<file path="src/rtl/serial_deserializer_pkg.sv">
// Shared types and constants for the serial deserializer.
// Frame length grows by one parity bit when SERIAL_DESERIALIZER_PARITY_EN is defined.
package serial_deserializer_pkg;

   localparam int unsigned DEFAULT_WIDTH = 8;

   typedef enum logic [1:0] {
      IDLE  = 2'd0,
      SHIFT = 2'd1,
      STALL = 2'd2
   } state_t;

   function automatic int unsigned frame_bits(input int unsigned width);
`ifdef SERIAL_DESERIALIZER_PARITY_EN
      return width + 1;
`else
      return width;
`endif
   endfunction

endpackage

</file>
<file path="src/rtl/serial_deserializer_shift_reg.sv">
// LSB-first shift register with frame bit counter; sin enters at the MSB.
// sr_next exposes the value after the current shift so a completing frame can be captured on the same edge.
module deser_shift_reg #(
   parameter int unsigned FRAME = 8,
   parameter int unsigned CW    = 4
) (
   input  logic             clk,
   input  logic             rst_n,
   input  logic             clr,
   input  logic             shift,
   input  logic             restart,
   input  logic             sin,
   output logic [FRAME-1:0] sr,
   output logic [FRAME-1:0] sr_next,
   output logic [CW-1:0]    cnt
);

   always_comb begin
      sr_next = {sin, sr[FRAME-1:1]};
   end

   always_ff @(posedge clk or negedge rst_n) begin
      if (!rst_n) begin
         sr  <= '0;
         cnt <= '0;
      end else if (clr) begin
         sr  <= '0;
         cnt <= '0;
      end else if (shift) begin
         sr  <= sr_next;
         cnt <= restart ? '0 : cnt + 1'b1;
      end else if (restart) begin
         cnt <= '0;
      end
   end

endmodule

</file>
<file path="src/rtl/serial_deserializer.sv">
// Serial-to-parallel deserializer with one-word output register and stall on backpressure.
// Optional even-parity frame bit and parity_err output via SERIAL_DESERIALIZER_PARITY_EN.
module serial_deserializer
   import serial_deserializer_pkg::*;
#(
   parameter int unsigned WIDTH = DEFAULT_WIDTH
) (
   input  logic                       clk,
   input  logic                       rst_n,
   input  logic                       sin,
   input  logic                       sin_en,
   input  logic                       clr,
   output logic [WIDTH-1:0]           dout,
   output logic                       dout_valid,
   input  logic                       dout_ready,
   output logic [$clog2(WIDTH+2)-1:0] bit_cnt,
`ifdef SERIAL_DESERIALIZER_PARITY_EN
   output logic                       parity_err,
`endif
   output logic                       overrun
);

   localparam int unsigned FRAME = frame_bits(WIDTH);
   localparam int unsigned CW    = $clog2(WIDTH + 2);
   localparam logic [CW-1:0] LAST = CW'(FRAME - 1);

   state_t           state, state_nx;
   logic [FRAME-1:0] sr, sr_next;
   logic             last_bit, can_load;
   logic             shift, restart, load_new, rel_held, drop;

   assign last_bit = (bit_cnt == LAST);
   assign can_load = !dout_valid || dout_ready;

   deser_shift_reg #(
      .FRAME (FRAME),
      .CW    (CW)
   ) u_shift (
      .clk     (clk),
      .rst_n   (rst_n),
      .clr     (clr),
      .shift   (shift),
      .restart (restart),
      .sin     (sin),
      .sr      (sr),
      .sr_next (sr_next),
      .cnt     (bit_cnt)
   );

   always_ff @(posedge clk or negedge rst_n) begin
      if (!rst_n) state <= IDLE;
      else        state <= state_nx;
   end

   always_comb begin
      state_nx = state;
      if (clr) begin
         state_nx = IDLE;
      end else begin
         unique case (state)
            IDLE, SHIFT: begin
               if (sin_en) begin
                  if (!last_bit)     state_nx = SHIFT;
                  else if (can_load) state_nx = IDLE;
                  else               state_nx = STALL;
               end
            end
            STALL: if (dout_valid && dout_ready) state_nx = IDLE;
            default: state_nx = IDLE;
         endcase
      end
   end

   // A completing frame is captured straight from sr_next, so no bit waits an extra cycle.
   always_comb begin
      shift    = 1'b0;
      load_new = 1'b0;
      rel_held = 1'b0;
      drop     = 1'b0;
      if (!clr) begin
         if (state == STALL) begin
            drop     = sin_en;
            rel_held = dout_valid && dout_ready;
         end else begin
            shift    = sin_en;
            load_new = sin_en && last_bit && can_load;
         end
      end
      restart = load_new || rel_held;
   end

   always_ff @(posedge clk or negedge rst_n) begin
      if (!rst_n) begin
         dout       <= '0;
         dout_valid <= 1'b0;
`ifdef SERIAL_DESERIALIZER_PARITY_EN
         parity_err <= 1'b0;
`endif
      end else if (load_new) begin
         dout       <= sr_next[WIDTH-1:0];
         dout_valid <= 1'b1;
`ifdef SERIAL_DESERIALIZER_PARITY_EN
         parity_err <= ^sr_next;
`endif
      end else if (rel_held) begin
         dout       <= sr[WIDTH-1:0];
         dout_valid <= 1'b1;
`ifdef SERIAL_DESERIALIZER_PARITY_EN
         parity_err <= ^sr;
`endif
      end else if (dout_valid && dout_ready) begin
         dout_valid <= 1'b0;
      end
   end

   always_ff @(posedge clk or negedge rst_n) begin
      if (!rst_n)    overrun <= 1'b0;
      else if (clr)  overrun <= 1'b0;
      else if (drop) overrun <= 1'b1;
   end

endmodule

</file>
<file path="config.mk">
export PLATFORM = asap7
export DESIGN_NAME = serial_deserializer
export DESIGN_NICKNAME = d
export VERILOG_FILES = /design/src/rtl/serial_deserializer_pkg.sv /design/src/rtl/serial_deserializer_shift_reg.sv /design/src/rtl/serial_deserializer.sv
export SDC_FILE = /design/constraint.sdc
export NUM_CORES = 1
export LEC_CHECK = 0
export BUFFER_PORTS_ARGS = -buffer_cell BUFx2_ASAP7_75t_R
export CORE_AREA = 1.2 1.2 7.1 7.3
export CORNER = BC
export DETAILED_ROUTE_END_ITERATION = 6
export DIE_AREA = 0 0 8.3 8.5
export GPL_TIMING_DRIVEN = 0
export PLACE_DENSITY = 0.81
export SYNTH_ARGS = -nofsm -noshare
export SYNTH_HDL_FRONTEND = slang
export SYNTH_SLANG_ARGS = --single-unit
</file>
<file path="constraint.sdc">
# times in ps, capacitances in fF
create_clock -name clk -period 310 [get_ports clk]
set_clock_uncertainty 20 [all_clocks]
set_input_delay 31 -clock clk [delete_from_list [all_inputs] [get_ports clk]]
set_output_delay 31 -clock clk [all_outputs]
set_load 3 [all_outputs]
</file>
# Yosys cells after proc, flatten, opt, wreduce, memory -nomap -nowiden
# Index checks and enable logic that the tools add are counted.
# word_totals
elab_cells	53
out_inout_bits	14
reg_bits	24
# classes
reduce_logical	14
n_eq_ne	5
n_addsub	1
n_mux	27
# ops
op	count
8-bit 2-to-1 mux	4
4-bit 2-to-1 mux	4
1-bit 2-to-1 mux	13
2-bit 2-to-1 mux	5
3-bit inequality test (second input constant)	2
2-bit nonzero test	3
3-bit nonzero test	2
4-bit by 1-bit adder with 4-bit output (second input constant)	1
4-bit by 3-bit equality test with 1-bit output (second input constant)	1
2-bit case mux with 2 select lines	1
1-bit logical AND	3
2-bit by 1-bit equality test with 1-bit output (second input constant)	1
2-bit equality test (second input constant)	1
2-bit zero test	1
1-bit logical OR	2
2-bit AND reduction	1
2-bit OR reduction	1
1-bit zero test	1

# Depth between registers and ports, before layout
# Gate-level depths: netlist of the first run.
# depth
ltp_word	9
mapped_depth	5
mapped_depth_nobuf	4

# Modules after synthesis
# A second synthesis of the first run with hierarchy kept.
# hier_totals
cells_unflattened	148
area_unflattened_um2	20.689
# modules_own_cells
module	area_per_inst_um2	cells_each	instances
serial_deserializer	11.300	82	1
deser_shift_reg	9.390	66	1

# Worst setup path after synthesis of the first run
# Ideal clock, no wire load.
# synth_timing
kind	register -> register
from	reg dout_valid
to	reg dout[0]
path_slack_ps	122.1
synth_period_minus_slack_ps	187.9
arrival_time_ps	153.0
path_stages_with_launch	6
cell_sequence	DFFASRHQNx1 NOR2x1 OR5x1 BUFx3 NOR2x1 AO221x1
# synth_via
elab_chain_len	6
word_cells_on_any_way	10
classes_between	mux: 5; reduce/logical: 5
# synth_rtl
item	line_no	rtl
start, declared	serial_deserializer.sv:14	output logic dout_valid,
start signal, assigned	serial_deserializer.sv:95	dout_valid <= 1'b0;
start signal, assigned	serial_deserializer.sv:101	dout_valid <= 1'b1;
start signal, assigned	serial_deserializer.sv:107	dout_valid <= 1'b1;
1-bit zero test	serial_deserializer.sv:33	assign can_load = !dout_valid || dout_ready;
1-bit logical OR	serial_deserializer.sv:33	
1-bit logical AND	serial_deserializer.sv:86	load_new = sin_en && last_bit && can_load;
1-bit 2-to-1 mux	serial_deserializer.sv:81	if (state == STALL) begin
1-bit 2-to-1 mux	serial_deserializer.sv:80	if (!clr) begin
8-bit 2-to-1 mux / 2-bit nonzero test (equally long branches)	--	
end signal, assigned	serial_deserializer.sv:100	dout <= sr_next[WIDTH-1:0];
end signal, assigned	serial_deserializer.sv:106	dout <= sr[WIDTH-1:0];
end, declared	serial_deserializer.sv:13	output logic [WIDTH-1:0] dout,
# Parallel ways exist; a longest one is shown, timed or not.
# A chain may end at the register's enable or synchronous reset.

# Final worst setup path of the first run
# layout_timing
from	reg dout_valid
to	reg dout[7]
# The elaborated chain is that of the path after synthesis.

==> impl_metrics.env, run 1 <==
export IMPL_grt_pass1_vias=1173
export IMPL_period_share_pct=64.99
export IMPL_critPathLaunchType="register"
export IMPL_ant_nets=0
export IMPL_grt_start_max_net_pins=25
export IMPL_rr_startpoint="dout_valid$_DFFE_PN0P_"
export IMPL_final_hold_violation_count=0
export IMPL_rsz0062_at_grt="no"
export IMPL_synthCells=115
export IMPL_outcome="finished clean"
export IMPL_synth_seq_cells=24
export IMPL_grt_ovfl_total=0
export IMPL_ys_types=26
export IMPL_tritoncts="built"
export IMPL_core_area_sq_um=34.64
export IMPL_powerDensity_nw_per_um2=7170
export IMPL_hold_class="input port to register"
export IMPL_rr_worst_depth=5
export IMPL_cp_startpoint="dout_valid$_DFFE_PN0P_"
export IMPL_vdd_drop_max_mv=4.147
export IMPL_fmax_ghz=4.964
export IMPL_tightest_slew_ps=73.92
export IMPL_syn_cell_area_sq_um=17.45
export IMPL_cts_path_max_buffers=2
export IMPL_numCtsBuffers=3
export IMPL_path_clk_slew_ps=28
export IMPL_tns_ps=0
export IMPL_syn_mean_instance_area_sq_um=0.1518
export IMPL_worstSetupEndpoint="dout[7]$_DFFE_PN0P_"
export IMPL_crit_fanout=10
export IMPL_slew_headroom_pct=76.90
export IMPL_utilization_pct=63.09
export IMPL_ctsResizeCount=0
export IMPL_clock_sinks=24
export IMPL_dieArea_sq_um=70.55
export IMPL_portBuffers=19
export IMPL_final_nets=175
export IMPL_worst_r2r_setup_slack_ps=109
export IMPL_p_leak_uw=0.008437
export IMPL_dieHeight_microns=8.500
export IMPL_grt_total_usage_pct=5.567
export IMPL_fillerInstances=190
export IMPL_setup_viol=0
export IMPL_crit_type="register to register"
export IMPL_gp_congestion=0.4649
export IMPL_drive_gt1_share_pct=25.75
export IMPL_clkLatencyLatePin_ps=35
export IMPL_route_detailed_drc=0
export IMPL_ioPinCount=20
export IMPL_drtPass1Iterations=2
export IMPL_required_ps=313
export IMPL_wl_per_cell_microns=1.408
export IMPL_worstPathArrival_ps=205
export IMPL_root_buffer="BUFx2"
export IMPL_dieWidth_microns=8.300
export IMPL_wirelength_microns=297
export IMPL_ys_seq_area_share_pct=52.13
export IMPL_min_period_ps=201.5
export IMPL_floorplan_initialDensity_pct=50.38
export IMPL_htree_levels=1
export IMPL_row_count=22
export IMPL_diodes=0
export IMPL_dr_total_vias=1228
export IMPL_viasPerCell=5.820
export IMPL_ys_warn_count=1
export IMPL_crit_path_end_kind="register"
export IMPL_first_iter_violations=60
export IMPL_slew_violations=0
export IMPL_r2r_end="dout[7]$_DFFE_PN0P_"
export IMPL_grt_pass1_wl_microns=504
export IMPL_dpl_hpwl_microns=230.1
export IMPL_area_growth_pct=25.23
export IMPL_timing_max_cap_violations=0
kinds of logic (layout without fill, tap and decap cells):
kind of cell           Yosys count  after routing  share of synthesized area [%]
buffers and inverters           29             58                          8.104
AO/OA/AOI/OAI                   31             31                          23.14
flip-flops                      24             24                          52.13
AND/OR/NAND/NOR                 30             30                          16.37
other                            1             24                         0.2506
power by group:
part / internal [uW] / switching (uW) / total, uW / leakage [uW]
Sequential: 76.9 / 3.81 / 80.7 / 0.00251
Clock: 13.3 / 32.8 / 46.1 / 0.000130
Combinational: 11.3 / 18.5 / 29.9 / 0.00579
Total: 102 / 55.1 / 157 / 0.00844
layout by cell type (no fill, tap or decap), drive strengths merged, types with 2 or more instances in the layout:
cell	count
BUF	33
AND3	2
NOR2	9
OAI21	9
NAND2	3
AND4	2
AND2	2
AO21	3
TIEHI	24
INV	25
OA21	3
OR3	8
AO221	8
OA211	2
DFFASRHQN	24
worst max-delay path, cell delays in order (launching register included):
cell         delay [ps]
DFFASRHQNx1          59
NOR2x1               20
OR5x1                37
BUFx3                24
NOR2x1               10
AO221x1              16
stage by stage:
stage / power (uW) / area [sq um] / instances / hold WS [ps] / setup WS, ps
final: 156.7 / 21.86 / 211 / 1.487 / 108.5
after global routing: 161.9 / 21.86 / 211 / 0.9000 / 101.7
after CTS: 157.3 / 21.86 / 211 / 2.156 / 108.3
after detailed placement: 111.1 / 21.13 / 201 / 21.32 / 113.0
after global placement: 110.6 / 21.13 / 201 / 21.22 / 114.5
after floorplan: 101.6 / 18.46 / 138 / -5.904 / 122.1
cell usage after synthesis (all sizes together):
library cell,number,share of area [%]
AND2,2,1.0
AND3,2,1.0
AND4,2,1.2
AND5,1,0.67
AO21,3,1.5
AO211,1,1.3
AO22,1,0.75
AO221,8,6.7
AOI21,1,0.67
AOI211,1,1.0
BUF,4,1.8
DFFASRHQN,24,52
INV,25,6.3
NAND2,3,1.5
NAND3,1,0.92
NOR2,9,4.5
NOR3,1,0.92
OA21,3,1.8
OA211,2,1.3
OA22,1,0.84
OA31,1,1.3
OAI21,9,6.0
OR3,8,4.0
OR5,1,0.67
TIEHI,1,0.25
flip-flops by register name, indices dropped and copies added (netlist names):
name and count:
dout_valid 1, state 2, overrun 1, dout 8
u_shift.sr 8, u_shift.cnt 4
final cells by class:
cell class,instances,area (sq um),area share [%]
inverter,25,1.094,5.003
tie,24,1.050,4.803
timing repair buffer,26,1.895,8.672
buffer,4,0.3208,1.468
clock buffer,3,0.2187,1.001
sequential,24,9.098,41.63
multi-input combinational,61,6.896,31.55
tap,44,1.283,5.871
what timing repair did:
| action | CTS | global route |
|---|---|---|
| setup buffers | 0 | 0 |
| hold endpoints to repair | 29 | 0 |
| hold buffers | 7 | 0 |
layer usage:
layer	routed length (microns)	share of wire, %	vias to the layer above	global-route usage [%]
M7	0	0	-	0
M6	0	0	0	0
M5	9	3.0	0	1.573
M4	29	9.8	12	2.009
M3	151	51	70	11.92
M2	108	36	675	11.54
M1	-	-	471	-
how the worst min path moves through the flow:
stage | startpoint | endpoint | slack [ps] | depth (start not counted)
finish | sin | dout[7]$_DFFE_PN0P_ | 1 | 3
global route | sin | dout[7]$_DFFE_PN0P_ | 0.9 | 3
CTS | sin | dout[7]$_DFFE_PN0P_ | 2 | 3
detailed placement | dout_ready | dout_valid$_DFFE_PN0P_ | 21 | 2
global placement | dout_ready | dout_valid$_DFFE_PN0P_ | 21 | 2
floorplan | rst_n | dout[0]$_DFFE_PN0P_ | -6 | 0
Power figures use the tool's default switching activity.
==> run 2, diff against run 1 <==
- ABC_AREA: not set -> 1
- CORE_AREA: 1.2 1.2 7.1 7.3 -> 1.2 1.2 7.5 7.7
- DIE_AREA: 0 0 8.3 8.5 -> 0 0 8.7 8.9
- PLACE_DENSITY: 0.81 -> 0.79
- clock period: 310 -> 190 ps (I/O delays scaled with it)
==> run 2 against run 1 <==
Compared with the run above:
- die area is 9.8% higher
- sequential share of layout area is 7.0 points lower
- combinational power increased to 3.1 times the previous value
- critical endpoint is now dout[5]$_DFFE_PN0P_
- setup slack got worse by 110 ps
- final cell count rose by 20%
- fmax grew 6.2%
- global-route usage is 0.21 points higher
- sequential power grew 64%
==> impl_metrics.env, run 2 <==
export IMPL_outcome="finished clean"
export IMPL_critPathLaunchType="register"
export IMPL_ant_nets=0
export IMPL_rr_worst_depth=7
export IMPL_crit_fanout=5
export IMPL_syn_mean_instance_area_sq_um=0.1437
export IMPL_final_nets=215
export IMPL_final_hold_violation_count=0
export IMPL_slew_violations=0
export IMPL_period_share_pct=99.79
export IMPL_grtUsagem4_pct=1.628
export IMPL_tritoncts="built"
export IMPL_synth_seq_cells=24
export IMPL_drtPass1Iterations=2
export IMPL_wirelength_microns=338
export IMPL_yosysTopAreaCellShare_pct=46.57
export IMPL_timing_max_cap_violations=0
export IMPL_top_regs="dout x8, u_shift.sr x8, u_shift.cnt x4"
export IMPL_grt_total_usage_pct=5.776
export IMPL_rsz0062_at_grt="yes"
export IMPL_setup_viol=0
export IMPL_multi_input_area_sq_um=9.258
export IMPL_async_flop_share_pct=100.0
export IMPL_crit_top_cell="NAND2x2"
export IMPL_slowest_delay_ps=53
export IMPL_r2r_end="dout[5]$_DFFE_PN0P_"
export IMPL_viasPerCell=5.387
export IMPL_dieArea_sq_um=77.43
export IMPL_dieWidth_microns=8.700
export IMPL_grt_util_m3_pct=12.80
export IMPL_slew_headroom_pct=75.13
export IMPL_gp_congestion=0.4831
export IMPL_syn_cell_area_sq_um=19.54
export IMPL_htree_levels=1
export IMPL_grt_start_max_net_pins=25
export IMPL_powerDensity_nw_per_um2=11490
export IMPL_use_m2_pct=11.27
export IMPL_hold_class="input port to register"
export IMPL_layout_commonest_cell="BUFx2"
export IMPL_area_growth_pct=34.63
export IMPL_vdd_drop_max_mv=4.207
export IMPL_ys_seq_area_share_pct=46.57
export IMPL_cp_startpoint="u_shift.cnt[1]$_DFFE_PN0P_"
export IMPL_first_iter_violations=24
export IMPL_tightest_slew_ps=79.59
export IMPL_grt_busiest_layer="M3"
export IMPL_route_detailed_drc=0
export IMPL_whs_ps=3.648
export IMPL_portBuffers=19
export IMPL_path_buf_inv=1
export IMPL_grt_pass1_wl_microns=571
export IMPL_most_common_layout_cells="BUFx2 (34), INVx1 (27), DFFASRHQNx1 (24), TIEHIx1 (24), NAND2x2 (17)"
export IMPL_path_clk_slew_ps=29
export IMPL_ioPinCount=20
export IMPL_synth_commonest_cells="INVx1 (27), DFFASRHQNx1 (24), NAND2x1 (13)"
export IMPL_crit_cells=7
export IMPL_power_uw=302.2
export IMPL_worstPathArrival_ps=192
export IMPL_numCtsBuffers=3
export IMPL_dpl_cell_count=224
export IMPL_dpl_hpwl_microns=238.6
export IMPL_diodes=0
export IMPL_grt_ovfl_total=0
export IMPL_required_ps=193
export IMPL_min_period_ps=189.6
export IMPL_dr_total_vias=1363
export IMPL_crit_slowest_cell="DFFASRHQNx1"
export IMPL_synthTopCellsByArea="DFFASRHQNx1 (47%), NAND2x2 (8.2%), AOI21x1 (6.6%)"
export IMPL_worstSetupEndpoint="dout[5]$_DFFE_PN0P_"
export IMPL_p_leak_uw=0.01439
export IMPL_fillerInstances=202
export IMPL_synth_top_cell_by_area="DFFASRHQNx1"
export IMPL_crit_path_end_kind="register"
export IMPL_ys_warn_count=1
export IMPL_drive_gt1_share_pct=43.96
export IMPL_ys_types=23
export IMPL_regArea_sq_um=9.098
export IMPL_synthCells=136
export IMPL_row_count=23
export IMPL_clock_sinks=24
export IMPL_rr_startpoint="u_shift.cnt[1]$_DFFE_PN0P_"
export IMPL_root_buffer="BUFx2"
export IMPL_core_area_sq_um=38.56
export IMPL_floorplan_initialDensity_pct=50.66
export IMPL_path_cells="NOR2x2 -> NAND2x2 -> NOR2x2 -> AOI21x1 -> BUFx6f -> NAND2x2 -> NAND2x2"
export IMPL_wl_per_cell_microns=1.336
export IMPL_utilization_pct=68.20
export IMPL_cts_path_max_buffers=2
export IMPL_clkLatencyLatePin_ps=36
export IMPL_dieHeight_microns=8.900
export IMPL_crit_type="register to register"
export IMPL_grt_pass1_vias=1336
export IMPL_synth_main_ff_cell="DFFASRHQNx1"
export IMPL_path_delay_family="simple AND/OR/NAND/NOR gates"
export IMPL_synth_most_common_cell="INVx1"
export IMPL_worst_r2r_setup_slack_ps=0.4
export IMPL_finalNonFillerCells=253
export IMPL_fmax_ghz=5.274
==> run 2: cell types whose count changed in the layout (fill, tap and decap cells not counted), moves of 3 or more <==
cell,previous run,this run
INVx2,0,3
BUFx6f,0,4
BUFx2,31,34
AND2x2,2,12
AOI21x1,1,11
NAND2x2,0,17
NAND2x1,3,7
NOR2x1,9,5
OAI21x1,9,4
AO22x1,1,8
AO221x1,8,0
OR3x1,8,0
BUFx3,2,12
NOR2x2,0,5
==> run 2: cell type report <==
class	count	share of cell area, %
tap	46	5.100
inverter	31	5.488
sequential	24	34.59
clock buffer	3	0.8315
multi-input combinational	78	35.20
buffer	2	0.8869
timing repair buffer	45	13.91
tie	24	3.991
==> run 2: worst min-delay path by stage <==
| stage | from | endpoint | slack (ps) | depth (start not counted) |
|---|---|---|---|---|
| after detailed placement | rst_n | dout[3]$_DFFE_PN0P_ | 12 | 1 |
| after global routing | sin_en | state[1]$_DFFE_PN0P_ | 3 | 5 |
| after CTS | sin_en | state[1]$_DFFE_PN0P_ | 3 | 5 |
| after global placement | rst_n | dout[3]$_DFFE_PN0P_ | 12 | 1 |
| after floorplan | rst_n | dout[0]$_DFFE_PN0P_ | -18 | 0 |
| final | sin_en | state[1]$_DFFE_PN0P_ | 4 | 5 |
==> run 2: per-stage QoR <==
step / setup slack (ps) / setup TNS [ps] / cell area, sq um
CTS: 0.04373 / 0 / 25.40
global route: -5.477 / -26.63 / 26.30
detailed placement: -5.582 / -39.43 / 23.27
finish: 0.3905 / 0 / 26.30
global placement: -2.745 / -17.99 / 23.27
floorplan: 3.750 / 0 / 20.54
==> run 2: logic make-up (layout without fill, tap and decap cells) <==
kind of cell	after synthesis	after routing	synth area share (%)
compound gates	27	27	16.34
simple gates	51	51	28.36
other cells	1	24	0.2239
buf+inv	33	81	8.507
flops	24	24	46.57
==> run 2: where the power goes <==
| group | leakage, uW | switching (uW) | internal [uW] |
|---|---|---|---|
| registers | 0.00244 | 7.95 | 124 |
| logic | 0.0118 | 52.7 | 40.7 |
| clock network | 0.000130 | 54.8 | 21.7 |
==> run 2: layer usage <==
metal  vias to the layer above  wire length [microns]
M1                         535                      -
M2                         743                    117
M3                          70                    183
M4                          15                     23
M5                           0                     13
M6                           0                      0
M7                           -                      0
==> run 2: tightest hold or removal path, stage by stage <==
cell and delay [ps]:
BUFx2 10, BUFx2 16, INVx1 9, NAND2x1 6
AO21x1 14
==> run 2: what timing repair did <==
action / 4_1_cts / 5_1_grt
endpoints found under the hold margin: 38 / 0
resized for setup: 3 / 9
gates cloned: 0 / 1
endpoints found under the setup margin: 10 / 10
hold buffers: 12 / 0
pin swaps: 3 / 15
setup buffers: 9 / 4
==> run 3, diff against run 2 <==
- ABC_AREA: 1 -> not set
- CORE_AREA: 1.2 1.2 7.5 7.7 -> 1.2 1.2 7.1 7.3
- DIE_AREA: 0 0 8.7 8.9 -> 0 0 8.3 8.5
- PLACE_DENSITY: 0.79 -> 0.81
==> run 3 against run 2 <==
Compared with the run above:
- via count down 6.5%
- global-route usage about the same
- critical endpoint is now u_shift.sr[5]$_DFFE_PN0P_
- largest power group unchanged
- die area down 8.9%
- hold slack worse by 3.1 ps
==> impl_metrics.env, run 3 (synthesis gave the netlist of run 1 again) <==
export IMPL_grt_pass1_wl_microns=522
export IMPL_clock_sinks=24
export IMPL_rr_worst_depth=5
export IMPL_fillerInstances=192
export IMPL_critPathLaunchType="register"
export IMPL_crit_fanout=10
export IMPL_final_hold_violation_count=0
export IMPL_powerDensity_nw_per_um2=11400
export IMPL_root_buffer="BUFx2"
export IMPL_worst_r2r_setup_slack_ps=4
export IMPL_crit_type="register to register"
export IMPL_slew_violations=0
export IMPL_tritoncts="built"
export IMPL_grt_pass1_vias=1225
export IMPL_p_clk_share_pct=28.7
export IMPL_rsz0062_at_grt="yes"
export IMPL_combPwrFrac_pct=21.1
export IMPL_min_period_ps=186.1
export IMPL_hold_class="input port to register"
export IMPL_grt_total_usage_pct=5.757
export IMPL_wl_m3_microns=159
export IMPL_top_regs="dout x8, u_shift.sr x8, u_shift.cnt x4"
export IMPL_wl_per_cell_microns=1.390
export IMPL_dieWidth_microns=8.300
export IMPL_rr_startpoint="state[1]$_DFFE_PN0P_"
export IMPL_grt_start_max_net_pins=25
export IMPL_dpl_cell_count=201
export IMPL_floorplan_initialDensity_pct=50.38
export IMPL_htree_levels=1
export IMPL_dr_total_vias=1275
export IMPL_fmax_ghz=5.374
export IMPL_route_detailed_drc=0
export IMPL_dpl_hpwl_microns=230.1
export IMPL_row_count=22
export IMPL_most_common_layout_cells="BUFx2 (36), INVx1 (25), DFFASRHQNx1 (24), TIEHIx1 (24)"
export IMPL_whs_ps=0.5704
export IMPL_area_growth_pct=30.83
export IMPL_gp_congestion=0.4649
export IMPL_numCtsBuffers=3
export IMPL_first_iter_violations=32
export IMPL_slew_headroom_pct=77.02
export IMPL_worstPathArrival_ps=188
export IMPL_setup_ws_ps=3.920
export IMPL_p_sw_uw=90.75
export IMPL_finalNonFillerCells=223
export IMPL_grt_ovfl_total=0
export IMPL_drive_gt1_share_pct=30.73
export IMPL_final_nets=187
export IMPL_cts_path_max_buffers=2
export IMPL_worstHoldStart="sin_en"
export IMPL_wl_m4_microns=30
export IMPL_vdd_drop_max_mv=7.020
export IMPL_dieHeight_microns=8.500
export IMPL_required_ps=192
export IMPL_portBuffers=19
export IMPL_outcome="finished clean"
export IMPL_period_share_pct=97.94
export IMPL_setup_viol=0
export IMPL_timing_max_cap_violations=0
export IMPL_sequentialPowerShare_pct=50.2
export IMPL_holdPathEnd="state[0]$_DFFE_PN0P_"
export IMPL_crit_path_end_kind="register"
export IMPL_p_sw_share_pct=34.87
export IMPL_p_int_uw=169.5
export IMPL_layout_commonest_cell="BUFx2"
export IMPL_drt_m2_wl_microns=110
export IMPL_ant_nets=0
export IMPL_place_ws_ps=-7.045
export IMPL_clkLatencyLatePin_ps=35
export IMPL_dieArea_sq_um=70.55
export IMPL_tightest_slew_ps=73.55
export IMPL_wirelength_microns=310
export IMPL_ioPinCount=20
export IMPL_viasPerCell=5.717
export IMPL_utilization_pct=65.91
export IMPL_path_clk_slew_ps=28
export IMPL_p_leak_uw=0.009563
export IMPL_hold_depth=5
export IMPL_r2r_end="u_shift.sr[5]$_DFFE_PN0P_"
export IMPL_diodes=0
export IMPL_drtPass1Iterations=2
export IMPL_core_area_sq_um=34.64
[run 3: cell count changes in the layout (fill, tap and decap cells not counted), sizes merged, moves of 7 or more]
cell / change
NAND2: -21
OR3: +8
AOI21: -10
AO22: -7
AND2: -10
AO221: +8
[run 3: worst max-delay path: stages, from the launching register on]
cell and delay [ps]:
DFFASRHQNx1 53, BUFx3 19, OA211x2 24, BUFx2 24, OR3x1 25, OAI21x1 6
[run 3: power groups by stage]
| stage | combinational, uW | clock (uW) | sequential, uW |
|---|---|---|---|
| detailed placement | 45.7 | 0 | 136 |
| finish | 54.9 | 74.7 | 131 |
| global route | 57.8 | 80.3 | 131 |
| CTS | 53.6 | 76.0 | 131 |
| global placement | 45.2 | 0 | 135 |
| floorplan | 30.9 | 0 | 135 |
[run 3: cell type report]
type	count	area, sq um	share of cell area (%)
Sequential cell	24	9.098	39.85
Multi-Input combinational cell	61	6.896	30.20
Timing Repair Buffer	38	2.858	12.52
Tap cell	44	1.283	5.619
Inverter	25	1.094	4.789
Tie cell	24	1.050	4.598
Buffer	4	0.3353	1.469
Clock buffer	3	0.2187	0.9579
[run 3: through the flow]
step | setup TNS (ps) | power (uW) | instance area [sq um]
finish | 0 | 260.3 | 22.83
global route | -0.8412 | 269.3 | 22.83
CTS | 0 | 260.5 | 22.63
detailed placement | -66.32 | 181.3 | 21.13
global placement | -51.26 | 180.5 | 21.13
floorplan | 0 | 165.8 | 18.46
[run 3: worst max-delay path by stage]
| stage | start | end | slack, ps |
|---|---|---|---|
| finish | state[1]$_DFFE_PN0P_ | u_shift.sr[5]$_DFFE_PN0P_ | 4 |
| global route | state[1]$_DFFE_PN0P_ | dout[7]$_DFFE_PN0P_ | -0.6 |
| CTS | state[1]$_DFFE_PN0P_ | u_shift.cnt[2]$_DFFE_PN0P_ | 2 |
| detailed placement | dout_valid$_DFFE_PN0P_ | dout[7]$_DFFE_PN0P_ | -7 |
| global placement | dout_valid$_DFFE_PN0P_ | dout[0]$_DFFE_PN0P_ | -5 |
| floorplan | dout_valid$_DFFE_PN0P_ | dout[0]$_DFFE_PN0P_ | 2 |
[run 3: timing repair]
item,4_1_cts,5_1_grt
pin swaps,1,2
setup buffers,3,2
setup endpoints to repair,13,11
resized for setup,0,2
endpoints found under the hold margin,38,0
hold buffers,14,0
[run 3: layer usage]
layer,GRT usage [%],part of all wire (%),up-vias
M7,0,0,-
M6,0,0,0
M5,1.573,2.9,0
M4,1.950,9.7,13
M3,12.57,51,74
M2,11.81,35,693
M1,-,-,495
